File: src/rtl/bin2bcd_seg_feeder_pkg.sv
// Shared definitions for the binary-to-BCD seven-segment feeder: FSM states,
// display register map, control-byte layout and the control-byte builder.
package bin2bcd_seg_feeder_pkg;

  typedef enum logic [2:0] {
    ST_INIT,
    ST_IDLE,
    ST_CONV,
    ST_WR_CTRL,
    ST_WR_A,
    ST_WR_B,
    ST_DONE
  } state_t;

  localparam logic [1:0] ADDR_CTRL  = 2'd0;
  localparam logic [1:0] ADDR_DIV   = 2'd1;
  localparam logic [1:0] ADDR_PAIRA = 2'd2;
  localparam logic [1:0] ADDR_PAIRB = 2'd3;

  localparam int CTRL_BLANK_A = 7;
  localparam int CTRL_DP_A    = 6;
  localparam int CTRL_BLANK_B = 5;
  localparam int CTRL_DP_B    = 4;
  localparam int CTRL_BLANK_C = 3;
  localparam int CTRL_DP_C    = 2;
  localparam int CTRL_DP_D    = 0;

  localparam logic [13:0] BCD_MAX   = 14'd9999;
  localparam logic [3:0]  OVF_DIGIT = 4'hE;

  localparam int CONV_BITS = 14;
  localparam int WORD_W    = 30;

  // digits = {A,B,C,D}; blanking ripples from the left and stops at the first non-zero digit
  function automatic logic [7:0] build_ctrl(input logic [15:0] digits,
                                            input logic        blank_en,
                                            input logic        dp_en,
                                            input logic [1:0]  dp_pos);
    logic       blank_a;
    logic       blank_b;
    logic       blank_c;
    logic [7:0] ctrl;
    blank_a = blank_en && (digits[15:12] == 4'd0);
    blank_b = blank_a && (digits[11:8] == 4'd0);
    blank_c = blank_b && (digits[7:4] == 4'd0);
    ctrl = 8'h00;
    ctrl[CTRL_BLANK_A] = blank_a;
    ctrl[CTRL_BLANK_B] = blank_b;
    ctrl[CTRL_BLANK_C] = blank_c;
    ctrl[CTRL_DP_A]    = dp_en && (dp_pos == 2'd3);
    ctrl[CTRL_DP_B]    = dp_en && (dp_pos == 2'd2);
    ctrl[CTRL_DP_C]    = dp_en && (dp_pos == 2'd1);
    ctrl[CTRL_DP_D]    = dp_en && (dp_pos == 2'd0);
    return ctrl;
  endfunction

endpackage

File: src/rtl/bin2bcd_seg_feeder_if.sv
// Request handshake, display write bus and status flags of the feeder.
// master = the feeder itself, slave = whatever drives requests and watches the bus.
interface bin2bcd_seg_feeder_if;
  logic [13:0] in_value;
  logic        in_dp_en;
  logic [1:0]  in_dp_pos;
  logic        in_lz_en;
  logic        in_valid;
  logic        in_ready;
  logic [1:0]  bus_addr;
  logic [7:0]  bus_data;
  logic        bus_wr;
  logic        bus_cen;
  logic        busy;
  logic        done;
  logic        ovf;

  modport master (
    input  in_value, in_dp_en, in_dp_pos, in_lz_en, in_valid,
    output in_ready, bus_addr, bus_data, bus_wr, bus_cen, busy, done, ovf
  );

  modport slave (
    output in_value, in_dp_en, in_dp_pos, in_lz_en, in_valid,
    input  in_ready, bus_addr, bus_data, bus_wr, bus_cen, busy, done, ovf
  );
endinterface

File: src/rtl/bin2bcd_seg_feeder_bcd_dabble_step.sv
// One double-dabble iteration: add 3 to every BCD nibble >= 5, then shift the
// whole {bcd[15:0], bin[13:0]} word left by one.
module bcd_dabble_step
  import bin2bcd_seg_feeder_pkg::*;
(
  input  logic [WORD_W-1:0] i_word,
  output logic [WORD_W-1:0] o_word
);

  assign o_word[0]           = 1'b0;
  assign o_word[CONV_BITS:1] = i_word[CONV_BITS-1:0];

  for (genvar gi = 0; gi < 4; gi++) begin : g_nib
    localparam int LO = CONV_BITS + 4 * gi;
    logic [3:0] w_nib;
    assign w_nib = i_word[LO+3:LO];
    if (gi < 3) begin : g_full
      assign o_word[LO+4:LO+1] = (w_nib >= 4'd5) ? w_nib + 4'd3 : w_nib;
    end else begin : g_top
      // MSB of the top nibble shifts out of the word
      assign o_word[LO+3:LO+1] = (w_nib >= 4'd5) ? w_nib[2:0] + 3'd3 : w_nib[2:0];
    end
  end

endmodule

File: src/rtl/bin2bcd_seg_feeder.sv
// Converts a 14-bit value to four BCD digits and writes Control, SegmentPairA
// and SegmentPairB into the seven-segment display over its 2-bit address bus.
module bin2bcd_seg_feeder
  import bin2bcd_seg_feeder_pkg::*;
#(
  parameter bit         WRITE_DIV = 1'b1,
  parameter logic [7:0] DIV_INIT  = 8'h01
)
(
  input  logic                  clk,
  input  logic                  rst,
  bin2bcd_seg_feeder_if.master  feed
);

  localparam state_t RESET_STATE = WRITE_DIV ? ST_INIT : ST_IDLE;

  state_t              r_state;
  state_t              w_state_next;
  logic [WORD_W-1:0]   r_shift;
  logic [WORD_W-1:0]   w_shift_next;
  logic [WORD_W-1:0]   w_step;
  logic [3:0]          r_cnt;
  logic [3:0]          w_cnt_next;
  logic                r_dp_en;
  logic [1:0]          r_dp_pos;
  logic                r_lz_en;
  logic                r_ovf;
  logic                r_in_ready;
  logic [1:0]          r_bus_addr;
  logic [7:0]          r_bus_data;
  logic                r_bus_wr;
  logic                r_done;
  logic                w_accept;
  logic [1:0]          w_bus_addr_next;
  logic [7:0]          w_bus_data_next;
  logic                w_bus_wr_next;
  logic [15:0]         w_final_digits;
  logic [7:0]          w_ctrl;

  bcd_dabble_step u_step (
    .i_word (r_shift),
    .o_word (w_step)
  );

  assign w_final_digits = r_ovf ? {4{OVF_DIGIT}} : w_step[WORD_W-1:CONV_BITS];
  assign w_ctrl         = build_ctrl(w_final_digits, r_lz_en && !r_ovf, r_dp_en, r_dp_pos);

  always_ff @(posedge clk or posedge rst) begin
    if (rst) begin
      r_state <= RESET_STATE;
    end else begin
      r_state <= w_state_next;
    end
  end

  // Bus registers are loaded from the state being left, so each write is
  // visible on the bus during the cycle its write state is active.
  always_comb begin
    w_state_next    = r_state;
    w_shift_next    = r_shift;
    w_cnt_next      = r_cnt;
    w_accept        = 1'b0;
    w_bus_wr_next   = 1'b0;
    w_bus_addr_next = r_bus_addr;
    w_bus_data_next = r_bus_data;
    case (r_state)
      ST_INIT: begin
        w_state_next    = ST_IDLE;
        w_bus_wr_next   = 1'b1;
        w_bus_addr_next = ADDR_DIV;
        w_bus_data_next = DIV_INIT;
      end
      ST_IDLE: begin
        if (r_in_ready && feed.in_valid) begin
          w_accept     = 1'b1;
          w_state_next = ST_CONV;
          w_shift_next = {16'h0000, feed.in_value};
          w_cnt_next   = 4'd0;
        end
      end
      ST_CONV: begin
        w_shift_next = w_step;
        w_cnt_next   = r_cnt + 4'd1;
        if (r_cnt == 4'(CONV_BITS - 1)) begin
          w_state_next    = ST_WR_CTRL;
          w_shift_next    = {w_final_digits, w_step[CONV_BITS-1:0]};
          w_bus_wr_next   = 1'b1;
          w_bus_addr_next = ADDR_CTRL;
          w_bus_data_next = w_ctrl;
        end
      end
      ST_WR_CTRL: begin
        w_state_next    = ST_WR_A;
        w_bus_wr_next   = 1'b1;
        w_bus_addr_next = ADDR_PAIRA;
        w_bus_data_next = r_shift[WORD_W-1:CONV_BITS+8];
      end
      ST_WR_A: begin
        w_state_next    = ST_WR_B;
        w_bus_wr_next   = 1'b1;
        w_bus_addr_next = ADDR_PAIRB;
        w_bus_data_next = r_shift[CONV_BITS+7:CONV_BITS];
      end
      ST_WR_B: w_state_next = ST_DONE;
      ST_DONE: w_state_next = ST_IDLE;
      default: w_state_next = ST_IDLE;
    endcase
  end

  always_ff @(posedge clk or posedge rst) begin
    if (rst) begin
      r_shift    <= '0;
      r_cnt      <= '0;
      r_dp_en    <= 1'b0;
      r_dp_pos   <= '0;
      r_lz_en    <= 1'b0;
      r_ovf      <= 1'b0;
      r_in_ready <= 1'b0;
      r_bus_addr <= '0;
      r_bus_data <= '0;
      r_bus_wr   <= 1'b0;
      r_done     <= 1'b0;
    end else begin
      r_shift    <= w_shift_next;
      r_cnt      <= w_cnt_next;
      r_in_ready <= (w_state_next == ST_IDLE);
      r_done     <= (w_state_next == ST_DONE);
      r_bus_addr <= w_bus_addr_next;
      r_bus_data <= w_bus_data_next;
      r_bus_wr   <= w_bus_wr_next;
      if (w_accept) begin
        r_dp_en  <= feed.in_dp_en;
        r_dp_pos <= feed.in_dp_pos;
        r_lz_en  <= feed.in_lz_en;
        r_ovf    <= (feed.in_value > BCD_MAX);
      end
    end
  end

  assign feed.in_ready = r_in_ready;
  assign feed.bus_addr = r_bus_addr;
  assign feed.bus_data = r_bus_data;
  assign feed.bus_wr   = r_bus_wr;
  assign feed.bus_cen  = r_bus_wr;
  assign feed.busy     = (r_state != ST_IDLE);
  assign feed.done     = r_done;
  assign feed.ovf      = r_ovf;

endmodule

File: src/flat_wrapper.sv
// flat-port wrapper written by rule: the top's interface ports become plain ports
module bin2bcd_seg_feeder_flat import bin2bcd_seg_feeder_pkg::*;
#(
  parameter bit         WRITE_DIV = 1'b1,
  parameter logic [7:0] DIV_INIT  = 8'h01
)
  (clk, rst, feed_in_value, feed_in_dp_en, feed_in_dp_pos, feed_in_lz_en, feed_in_valid, feed_in_ready, feed_bus_addr, feed_bus_data, feed_bus_wr, feed_bus_cen, feed_busy, feed_done, feed_ovf);
  bin2bcd_seg_feeder_if feed_i ();
  input  logic clk;
  input  logic rst;
  input wire logic [$bits(feed_i.in_value)-1:0] feed_in_value;
  input wire logic [$bits(feed_i.in_dp_en)-1:0] feed_in_dp_en;
  input wire logic [$bits(feed_i.in_dp_pos)-1:0] feed_in_dp_pos;
  input wire logic [$bits(feed_i.in_lz_en)-1:0] feed_in_lz_en;
  input wire logic [$bits(feed_i.in_valid)-1:0] feed_in_valid;
  output wire logic [$bits(feed_i.in_ready)-1:0] feed_in_ready;
  output wire logic [$bits(feed_i.bus_addr)-1:0] feed_bus_addr;
  output wire logic [$bits(feed_i.bus_data)-1:0] feed_bus_data;
  output wire logic [$bits(feed_i.bus_wr)-1:0] feed_bus_wr;
  output wire logic [$bits(feed_i.bus_cen)-1:0] feed_bus_cen;
  output wire logic [$bits(feed_i.busy)-1:0] feed_busy;
  output wire logic [$bits(feed_i.done)-1:0] feed_done;
  output wire logic [$bits(feed_i.ovf)-1:0] feed_ovf;
  assign feed_i.in_value = feed_in_value;
  assign feed_i.in_dp_en = feed_in_dp_en;
  assign feed_i.in_dp_pos = feed_in_dp_pos;
  assign feed_i.in_lz_en = feed_in_lz_en;
  assign feed_i.in_valid = feed_in_valid;
  assign feed_in_ready = feed_i.in_ready;
  assign feed_bus_addr = feed_i.bus_addr;
  assign feed_bus_data = feed_i.bus_data;
  assign feed_bus_wr = feed_i.bus_wr;
  assign feed_bus_cen = feed_i.bus_cen;
  assign feed_busy = feed_i.busy;
  assign feed_done = feed_i.done;
  assign feed_ovf = feed_i.ovf;
  bin2bcd_seg_feeder #(.WRITE_DIV(WRITE_DIV), .DIV_INIT(DIV_INIT)) u_core (.clk(clk), .rst(rst), .feed(feed_i));
endmodule
File: config.mk
export PLATFORM = asap7
export DESIGN_NAME = bin2bcd_seg_feeder_flat
export DESIGN_NICKNAME = d
export VERILOG_FILES = /design/src/rtl/bin2bcd_seg_feeder_pkg.sv /design/src/rtl/bin2bcd_seg_feeder_if.sv /design/src/rtl/bin2bcd_seg_feeder_bcd_dabble_step.sv /design/src/rtl/bin2bcd_seg_feeder.sv /design/src/flat_wrapper.sv
export SDC_FILE = /design/constraint.sdc
export NUM_CORES = 1
export LEC_CHECK = 0
export ABC_AREA = 1
export ABC_CLOCK_PERIOD_IN_PS = 490
export BUFFER_PORTS_ARGS = -buffer_cell BUFx4_ASAP7_75t_R
export CAP_MARGIN = 20
export CORE_MARGIN = 1
export CORE_UTILIZATION = 40
export CORNER = BC
export DETAILED_ROUTE_END_ITERATION = 8
export PLACE_DENSITY = 0.68
export SLEW_MARGIN = 20
export SYNTH_ARGS = -nofsm -noshare
export SYNTH_HDL_FRONTEND = slang
export SYNTH_HIERARCHICAL = 1
export SYNTH_MINIMUM_KEEP_SIZE = 0
export SYNTH_SLANG_ARGS = --single-unit
File: constraint.sdc
# times in ps, capacitances in fF
create_clock -name clk -period 490 [get_ports clk]
set_input_delay 147 -clock clk [delete_from_list [all_inputs] [get_ports clk]]
set_output_delay 147 -clock clk [all_outputs]
set_load 10 [all_outputs]
==> results of run 1 <==
cells by family after synthesis:
| family | count (synthesis) | share of synthesized area |
|---|---|---|
| AND/OR/NAND/NOR | 130 | 0.230 |
| AO/OA/AOI/OAI | 112 | 0.246 |
| buffers and inverters | 109 | 0.129 |
| flip-flops | 55 | 0.380 |
| XOR/XNOR | 4 | 0.0125 |
| other | 2 | 0.00160 |
final timing paths:
check | to | start | depth (start not counted) | slack, ps
min in group asynchronous | u_core/r_shift[28] | rst | 2 | 149
min | u_core/r_shift[13] | u_core/r_shift[13] | 1 | 38
max reg2reg | u_core/r_shift[5] | u_core/r_state[0] | 5 | 158
max in group asynchronous | u_core/r_shift[15] | rst | 3 | 260
min reg2reg | u_core/r_shift[13] | u_core/r_shift[13] | 1 | 38
max | feed_busy | u_core/r_state[0] | 4 | 115
state kept, by name, summed over array words and instances (netlist names):
| name | flops |
|---|---|
| u_core/feed.in_ready | 1 |
| u_core/feed.bus_addr | 2 |
| u_core/r_cnt | 4 |
| u_core/r_shift | 30 |
| u_core/r_dp_en | 1 |
| u_core/feed.bus_cen | 1 |
| u_core/feed.ovf | 1 |
| u_core/feed.bus_data | 8 |
| u_core/feed.done | 1 |
| u_core/r_lz_en | 1 |
| u_core/r_state | 3 |
| u_core/r_dp_pos | 2 |
stage by stage:
stage	instance area (um2)	power (mW)	hold WS, ps	setup slack, ps	instances
6_report	60.7	1.03	38.1	115	562
5_1_grt	60.7	1.07	40.4	107	562
4_1_cts	60.7	1.04	38.5	114	562
3_5_place_dp	59.7	0.935	38.1	157	554
3_3_place_gp	59.7	0.928	38.0	161	554
2_1_floorplan	57.2	0.916	36.8	222	466
worst max-delay path, delay by kind of cell (launching register included):
kind | cells | cell delay (ps)
flip-flops | 1 | 91
buffers and inverters | 3 | 63
AND/OR/NAND/NOR | 1 | 26
power groups by stage:
stage / registers (mW) / clock network (mW) / logic (mW)
CTS: 0.319 / 0.106 / 0.613
global placement: 0.323 / 0 / 0.605
detailed placement: 0.324 / 0 / 0.611
global route: 0.323 / 0.110 / 0.641
finish: 0.318 / 0.104 / 0.610
floorplan: 0.305 / 0 / 0.611
per-layer routing:
metal,up-vias,track usage
M7,-,0
M6,0,0
M5,0,0.0117
M4,19,0.0219
M3,130,0.132
M2,1888,0.142
M1,1347,-
area by class of cell:
type,instances,area (um2)
Fill cell,705,74.7
Multi-Input combinational cell,246,26.8
Sequential cell,55,20.8
Timing Repair Buffer,38,3.85
Inverter,73,3.30
Tap cell,86,2.51
Tie cell,56,2.45
Clock buffer,7,0.919
Clock inverter,1,0.0729
cell usage in the layout (no fill, tap or decap), drive strengths merged:
cell,instances
OAI21,53
OA21,2
DFFASRHQN,55
TIEHI,55
AOI211,9
NAND3,2
AOI21,17
TIELO,1
AOI22,1
NOR2,43
AND2,13
AND3,15
AO21,17
NAND2,50
OR2,3
OAI22,12
BUF,45
OR4,1
OA22,1
NOR3,3
INV,74
XOR2,4
==> summary.md, run 1 <==
| Metric | Value |
|---|---|
| Die footprint | 188 um2 |
| Post-route core utilization | 0.449 |
| Comb power frac | 0.591 |
| Slew margin rel. | 0.341 |
| Clock power frac | 0.101 |
| Vias in the first global route | 3316 |
| Sequential share of power | 0.308 |
| WL M2 | 368 um |
| Largest net degree at the start of global routing | 31 |
| IO Count | 37 |
| PwrDens | 17000 nW/um2 |
| CORE AREA | 135 um2 |
| Top FF cell, synth | DFFASRHQNx1 |
| M3 wire len | 483 um |
| IO Port Bufs | 36 |
| H-tree Lvls | 2 |
| Top-count cell post-synth | INVx1 |
| TritonCTS Buffers | 5 |
| DR WL M4 | 62 um |
| Top Layer Used | M5 |
| Count of final setup violators | 0 |
| LEAKAGE | 28.9 nW |
| Post-CTS Hold Buffers | 0 |
| Share of layout cells above drive strength 1 | 0.181 |
| Layout area overhead | 10.8% |
| Setup bufs post-CTS | 0 |
| Crit path kind | reg2out |
| Pint | 0.504 mW |
| CP startpoint kind | flop |
| DRC viols | 0 |
| Final Hold Fails | 0 |
| Post-route ant nets | 0 |
| Max cap viols | 0 |
| Worst Path Arrival | 228 ps |
| Total Wirelength | 931 um |
| Fmax achieved | 2670 MHz |
| Post-synthesis instance total | 412 |
| Initial DRC count | 82 |
| Syn avg cell area | 0.133 um2 |
| Total global routing overflow | 0 |
| Worst-path maximum fanout | 18 |
| CP max-delay cell | DFFASRHQNx1 |
| # resized after CTS | 0 |
| Register bit total from synthesis | 55 |
| Root buffer cell | BUFx4 |
| Clock latency on the worst-skew pair | 45 ps |
| Die H | 13.7 um |
| # diodes | 0 |
| Critical Path RT | 343 ps |
| CP max stage delay | 91 ps |
| Detailed Routing Iterations Pass 1 | 3 |
| Async SR Flop Fraction | 1.00 |
| Netlist Area Pre-Place | 54.8 um2 |
| Maximum vdd drop | 4.58 mV |
| Critical-path cell list | INVx2, AND3x1, INVx1, BUFx4 |
| Fin crit share | 0.765 |
| Layout Skew | 2.98 ps |
| Routability cong. | 0.519 |
| Worst-margin pin slew | 211 ps |
| Switching Fraction | 0.512 |
| Rows | 43 |
| Nets | 496 |
| Worst Hold Class | reg2reg |
| Count of cell types in the netlist | 33 |
| Yosys warns | 34 |
| Die Span X | 13.7 um |
| Top post-synthesis cells by area | DFFASRHQNx1, OAI21x1, NAND2x1, NOR2x1, INVx1 |
| Register area share after synthesis | 0.380 |
| All-Layer GR Usage | 0.0634 |
| Endpoint class of the critical path | output port |
| Slew Viols, Final | 0 |
| Avg Vias per Cell | 6.02 |
| Initial Utilization | 0.405 |
| Detail Placement HPWL | 704 um |
| Area share of the largest cell type after synthesis | 0.380 |
| Synth cell count leaders | INVx1, DFFASRHQNx1, OAI21x1 |
| Clock Sinks | 55 |
| Routed wire per std cell | 1.66 um |
| Clock Path Buffers | 2 |
| Outcome | finished clean |
| Unrepaired setup endpoints after global routing | false |
| Vias | 3384 |
| Area leader, netlist | DFFASRHQNx1 |
| P_sw | 0.528 mW |
| TritonCTS clock tree | built |
| First-pass GRT wire length | 1570 um |
| Clk slew on worst S/H paths | 22 ps |
| Final setup TNS | 0 ps |
| Post-route minimum period | 375 ps |
No activity file was read; power rests on OpenSTA's default activity.
==> run 2, diff against run 1 <==
--- a/config.mk
+++ b/config.mk
@@ -6,7 +6,7 @@
 export NUM_CORES = 1
 export LEC_CHECK = 0
 export ABC_AREA = 1
-export ABC_CLOCK_PERIOD_IN_PS = 490
+export ABC_CLOCK_PERIOD_IN_PS = 360
 export BUFFER_PORTS_ARGS = -buffer_cell BUFx4_ASAP7_75t_R
 export CAP_MARGIN = 20
 export CORE_MARGIN = 1
==> constraint.sdc (replaced) <==
# times in ps, capacitances in fF
create_clock -name clk -period 360 [get_ports clk]
set_input_delay 108 -clock clk [delete_from_list [all_inputs] [get_ports clk]]
set_output_delay 108 -clock clk [all_outputs]
set_load 10 [all_outputs]
==> summary.md, run 2 (synthesized netlist as in run 1, its figures left out) <==
| Metric | Value |
|---|---|
| Initial Utilization | 0.405 |
| Pint | 0.687 mW |
| Post-route cell area | 61.1 um2 |
| Most frequent cells in the layout | INVx1, DFFASRHQNx1, TIEHIx1, OAI21x1, NAND2x1 |
| Maximum vdd drop | 4.78 mV |
| Worst Path Arrival | 192 ps |
| Critical Path RT | 252 ps |
| Clock Sinks | 55 |
| Routability cong. | 0.521 |
| Rows | 43 |
| Max cap viols | 0 |
| Fin crit share | 0.835 |
| Final setup TNS | 0 ps |
| RR Startpoint | u_core/r_state[0] |
| Endpoint class of the critical path | output port |
| Fmax achieved | 3330 MHz |
| Die Span X | 13.7 um |
| Layout Skew | 2.97 ps |
| Worst-path maximum fanout | 18 |
| Crit path kind | reg2out |
| Clock Path Buffers | 2 |
| Top reg by flops | u_core/r_shift |
| Post-route ant nets | 0 |
| DP Area | 60.1 um2 |
| TritonCTS Buffers | 5 |
| P_sw | 0.721 mW |
| LEAKAGE | 29.2 nW |
| Largest net degree at the start of global routing | 56 |
| # diodes | 0 |
| Critical-path cell list | BUFx3, INVx2, AND3x1, INVx1, BUFx4 |
| Routed wire per std cell | 1.63 um |
| DRC viols | 0 |
| Detailed Routing Iterations Pass 1 | 3 |
| Slew margin rel. | 0.457 |
| Crit path from | u_core/r_state[0] |
| Total Wirelength | 924 um |
| Avg Vias per Cell | 6.05 |
| Post-route minimum period | 300 ps |
| IO Count | 37 |
| Setup bufs post-CTS | 0 |
| Die H | 13.7 um |
| Nets | 500 |
| Root buffer cell | BUFx4 |
| First-pass GRT wire length | 1600 um |
| # resized after CTS | 0 |
| Slew Viols, Final | 0 |
| Vias in the first global route | 3310 |
| Clock latency on the worst-skew pair | 45 ps |
| PwrDens | 23000 nW/um2 |
| Count of final setup violators | 0 |
| Vias | 3424 |
| Clock power frac | 0.100 |
| H-tree Lvls | 2 |
| Comb power frac | 0.601 |
| Largest register FFs | 30 |
| Commonest non-fill, non-tap cell in the layout | INVx1 |
| Tot Pwr | 1.41 mW |
| Worst-margin pin slew | 174 ps |
| CP max-delay cell | DFFASRHQNx1 |
| CP startpoint kind | flop |
| CORE AREA | 135 um2 |
| Total global routing overflow | 0 |
| Switching Fraction | 0.512 |
| CP max stage delay | 42 ps |
| All-Layer GR Usage | 0.0637 |
| TritonCTS clock tree | built |
| Worst Hold Class | reg2reg |
| Die footprint | 188 um2 |
| Unrepaired setup endpoints after global routing | false |
| Post-CTS Hold Buffers | 0 |
| Hold Startpoint | u_core/r_shift[13] |
| Sequential share of power | 0.298 |
| Final Hold Fails | 0 |
| Share of layout cells above drive strength 1 | 0.188 |
| Clk slew on worst S/H paths | 23 ps |
| IO Port Bufs | 36 |
| Initial DRC count | 72 |
| Layout area overhead | 11.4% |
| Outcome | finished clean |
| Detail Placement HPWL | 714 um |
## run 2: changes by cell type in the layout (fill, tap and decap cells not counted)
cell	delta
BUFx3	+4
## run 2: final timing paths
kind / end / slack, ps / depth (start not counted)
worst min-delay path: u_core/r_shift[13] / 38 / 1
max in group asynchronous: u_core/r_shift[16] / 218 / 3
worst max register to register: u_core/r_cnt[2] / 113 / 6
min in group asynchronous: u_core/feed.bus_data[4] / 86 / 3
worst max-delay path: feed_busy / 60 / 5
worst min register to register: u_core/r_shift[13] / 38 / 1
## run 2: power by group through the flow
stage                     clock (mW)  combinational, mW  sequential [mW]
after floorplan                    0              0.832            0.415
after global placement             0              0.839            0.428
after detailed placement           0              0.848            0.429
after CTS                      0.143              0.850            0.422
after global routing           0.148              0.887            0.427
final                          0.141              0.847            0.420
## run 2: through the flow
stage / hold WS (ps) / setup slack (ps) / util / instances
CTS: 38.4 / 58.2 / 0.451 / 566
global route: 40.2 / 49.8 / 0.451 / 566
detailed placement: 38.2 / 102 / 0.444 / 558
floorplan: 36.8 / 131 / - / 466
global placement: 38.0 / 103 / 0.444 / 558
finish: 38.5 / 59.5 / 0.451 / 566
## run 2: final cells by class
cell class	count	area (um2)
clock buffer	7	0.919
inverter	73	3.30
sequential	55	20.8
multi-input combinational	246	26.8
tap	86	2.51
tie	56	2.45
clock inverter	1	0.0729
fill	698	74.3
timing repair buffer	42	4.20
## run 2: per-layer routing
metal | wire (um) | GRT usage
M5 | 19 | 0.0141
M7 | 0 | 0
M6 | 0 | 0
M4 | 67 | 0.0148
M2 | 357 | 0.148
M3 | 479 | 0.132
## run 2: worst max-delay path, delay by kind of cell (launching register included)
family,cells,cell delay [ps]
and+or+nand+nor,1,24
DFF,1,42
buffers and inverters,4,79
==> run 3, diff against run 2 <==
--- a/config.mk
+++ b/config.mk
@@ -6,7 +6,7 @@
 export NUM_CORES = 1
 export LEC_CHECK = 0
 export ABC_AREA = 1
-export ABC_CLOCK_PERIOD_IN_PS = 360
+export ABC_CLOCK_PERIOD_IN_PS = 280
 export BUFFER_PORTS_ARGS = -buffer_cell BUFx4_ASAP7_75t_R
 export CAP_MARGIN = 20
 export CORE_MARGIN = 1
==> constraint.sdc (replaced) <==
# times in ps, capacitances in fF
create_clock -name clk -period 280 [get_ports clk]
set_input_delay 84 -clock clk [delete_from_list [all_inputs] [get_ports clk]]
set_output_delay 84 -clock clk [all_outputs]
set_load 10 [all_outputs]
==> summary.md, run 3 (synthesized netlist as in run 1, its figures left out) <==
| Metric | Value |
|---|---|
| Outcome | finished clean |
| Worst reg2reg setup slack | 55 ps |
| Hold Slack | 39.8 ps |
| Total global routing overflow | 0 |
| CP startpoint kind | flop |
| Unrepaired setup endpoints after global routing | false |
| Cell Count Post-Placement | 558 |
| DP Area | 60.2 um2 |
| IO Port Bufs | 36 |
| Largest register FFs | 30 |
| Worst-path maximum fanout | 6 |
| Clock power frac | 0.095 |
| Setup bufs post-CTS | 0 |
| First-pass GRT wire length | 1600 um |
| Nets | 500 |
| Initial DRC count | 46 |
| Top reg by flops | u_core/r_shift |
| Count of final setup violators | 0 |
| Layout Skew | 3.56 ps |
| Critical Path RT | 196 ps |
| P_sw | 0.928 mW |
| Reg2reg end | u_core/feed.bus_data[5] |
| Final worst slack | 24.8 ps |
| Crit path kind | reg2out |
| Worst Hold Class | reg2reg |
| Slew Viols, Final | 0 |
| Clock Sinks | 55 |
| Clk slew on worst S/H paths | 24 ps |
| Reg2Reg Depth | 7 |
| Hold Startpoint | u_core/r_shift[13] |
| Maximum vdd drop | 6.74 mV |
| All-Layer GR Usage | 0.0635 |
| Share of layout cells above drive strength 1 | 0.188 |
| # diodes | 0 |
| Clock Path Buffers | 2 |
| Setup WS pre-CTS | 45.7 ps |
| PwrDens | 29500 nW/um2 |
| Sequential share of power | 0.300 |
| Post-route core utilization | 0.451 |
| Hold Path Sink | u_core/r_shift[13] |
| Total Wirelength | 930 um |
| Pint | 0.874 mW |
| Post-route minimum period | 255 ps |
| Final setup TNS | 0 ps |
| Vias in the first global route | 3438 |
| Clock latency on the worst-skew pair | 45 ps |
| Detailed Routing Iterations Pass 1 | 4 |
| Switching Fraction | 0.515 |
| Non-Filler Instances | 566 |
| Routability cong. | 0.529 |
| Post-CTS Hold Buffers | 0 |
| # resized after CTS | 0 |
| Tot Pwr | 1.80 mW |
| Post-route ant nets | 0 |
| CORE AREA | 135 um2 |
| Worst-margin pin slew | 132 ps |
| Fin crit share | 0.911 |
| TritonCTS Buffers | 5 |
| Die footprint | 188 um2 |
| Die Span X | 13.7 um |
| Worst Path Arrival | 171 ps |
| DRC viols | 0 |
| Max cap viols | 0 |
| Layout area overhead | 11.4% |
| Final Hold Fails | 0 |
| Most frequent cells in the layout | INVx1, DFFASRHQNx1, TIEHIx1, OAI21x1, NAND2x1 |
| Critical-path cell list | AND3x1, INVx1, BUFx4 |
| Routed wire per std cell | 1.64 um |
| CP max stage delay | 68 ps |
| Fillers | 686 |
| CP max-delay cell | DFFASRHQNx1 |
| TritonCTS clock tree | built |
| H-tree Lvls | 2 |
| Hold Path Depth | 1 |
| Root buffer cell | BUFx4 |
| Vias | 3428 |
| LEAKAGE | 29.2 nW |
| Largest net degree at the start of global routing | 56 |
| Initial Utilization | 0.405 |
| Fmax achieved | 3920 MHz |
| Rows | 43 |
| IO Count | 37 |
| Endpoint class of the critical path | output port |
| Post-route cell area | 61.1 um2 |
| Avg Vias per Cell | 6.06 |
| Commonest non-fill, non-tap cell in the layout | INVx1 |
| RR Startpoint | u_core/r_state[2] |
| Slew margin rel. | 0.588 |
| Comb power frac | 0.604 |
| Detail Placement HPWL | 705 um |
| Die H | 13.7 um |
-- run 3: cell count changes in the layout (fill, tap and decap cells not counted) --
cell and change:
INVx4 +1, BUFx6f +1, INVx3 -1, BUFx8 -1, BUFx2 +1, BUFx3 -1
-- run 3: worst max-delay path by stage --
stage	from	endpoint	slack, ps	cells after the start
5_1_grt	u_core/r_state[2]	feed_busy	19	3
2_1_floorplan	u_core/r_state[0]	feed_busy	75	4
6_report	u_core/r_state[2]	feed_busy	25	3
4_1_cts	u_core/r_state[2]	feed_busy	24	3
3_3_place_gp	feed_in_valid	u_core/r_cnt[2]	48	6
3_5_place_dp	feed_in_valid	u_core/r_cnt[2]	46	6
-- run 3: worst max-delay path: cells and delay by family, from the launching register on --
family | cells | cell delay (ps)
flip-flops | 1 | 68
AND/OR/NAND/NOR | 1 | 25
buffers and inverters | 2 | 31
-- run 3: cell type report --
class                   instances  area (um2)  area share
tie cells                      56        2.45      0.0401
well taps                      86        2.51      0.0411
inverters                      73        3.30      0.0540
repair buffers                 42        4.26      0.0697
flip-flops and latches         55        20.8       0.341
multi-input cells             246        26.8       0.439
clock inverters                 1      0.0875     0.00143
clock buffers                   7       0.816      0.0134
-- run 3: metal layers --
| layer | track usage | wire, um | up-vias |
|---|---|---|---|
| M1 | - | - | 1354 |
| M6 | 0 | 0 | 0 |
| M2 | 0.145 | 374 | 1922 |
| M5 | 0.0163 | 20 | 0 |
| M7 | 0 | 0 | - |
| M3 | 0.132 | 482 | 132 |
| M4 | 0.0142 | 54 | 20 |
-- run 3: power by group through the flow --
stage | logic [mW] | registers, mW | clock network (mW)
2_1_floorplan | 1.07 | 0.534 | 0
3_3_place_gp | 1.08 | 0.551 | 0
3_5_place_dp | 1.09 | 0.552 | 0
4_1_cts | 1.09 | 0.543 | 0.173
5_1_grt | 1.14 | 0.550 | 0.182
6_report | 1.09 | 0.541 | 0.172
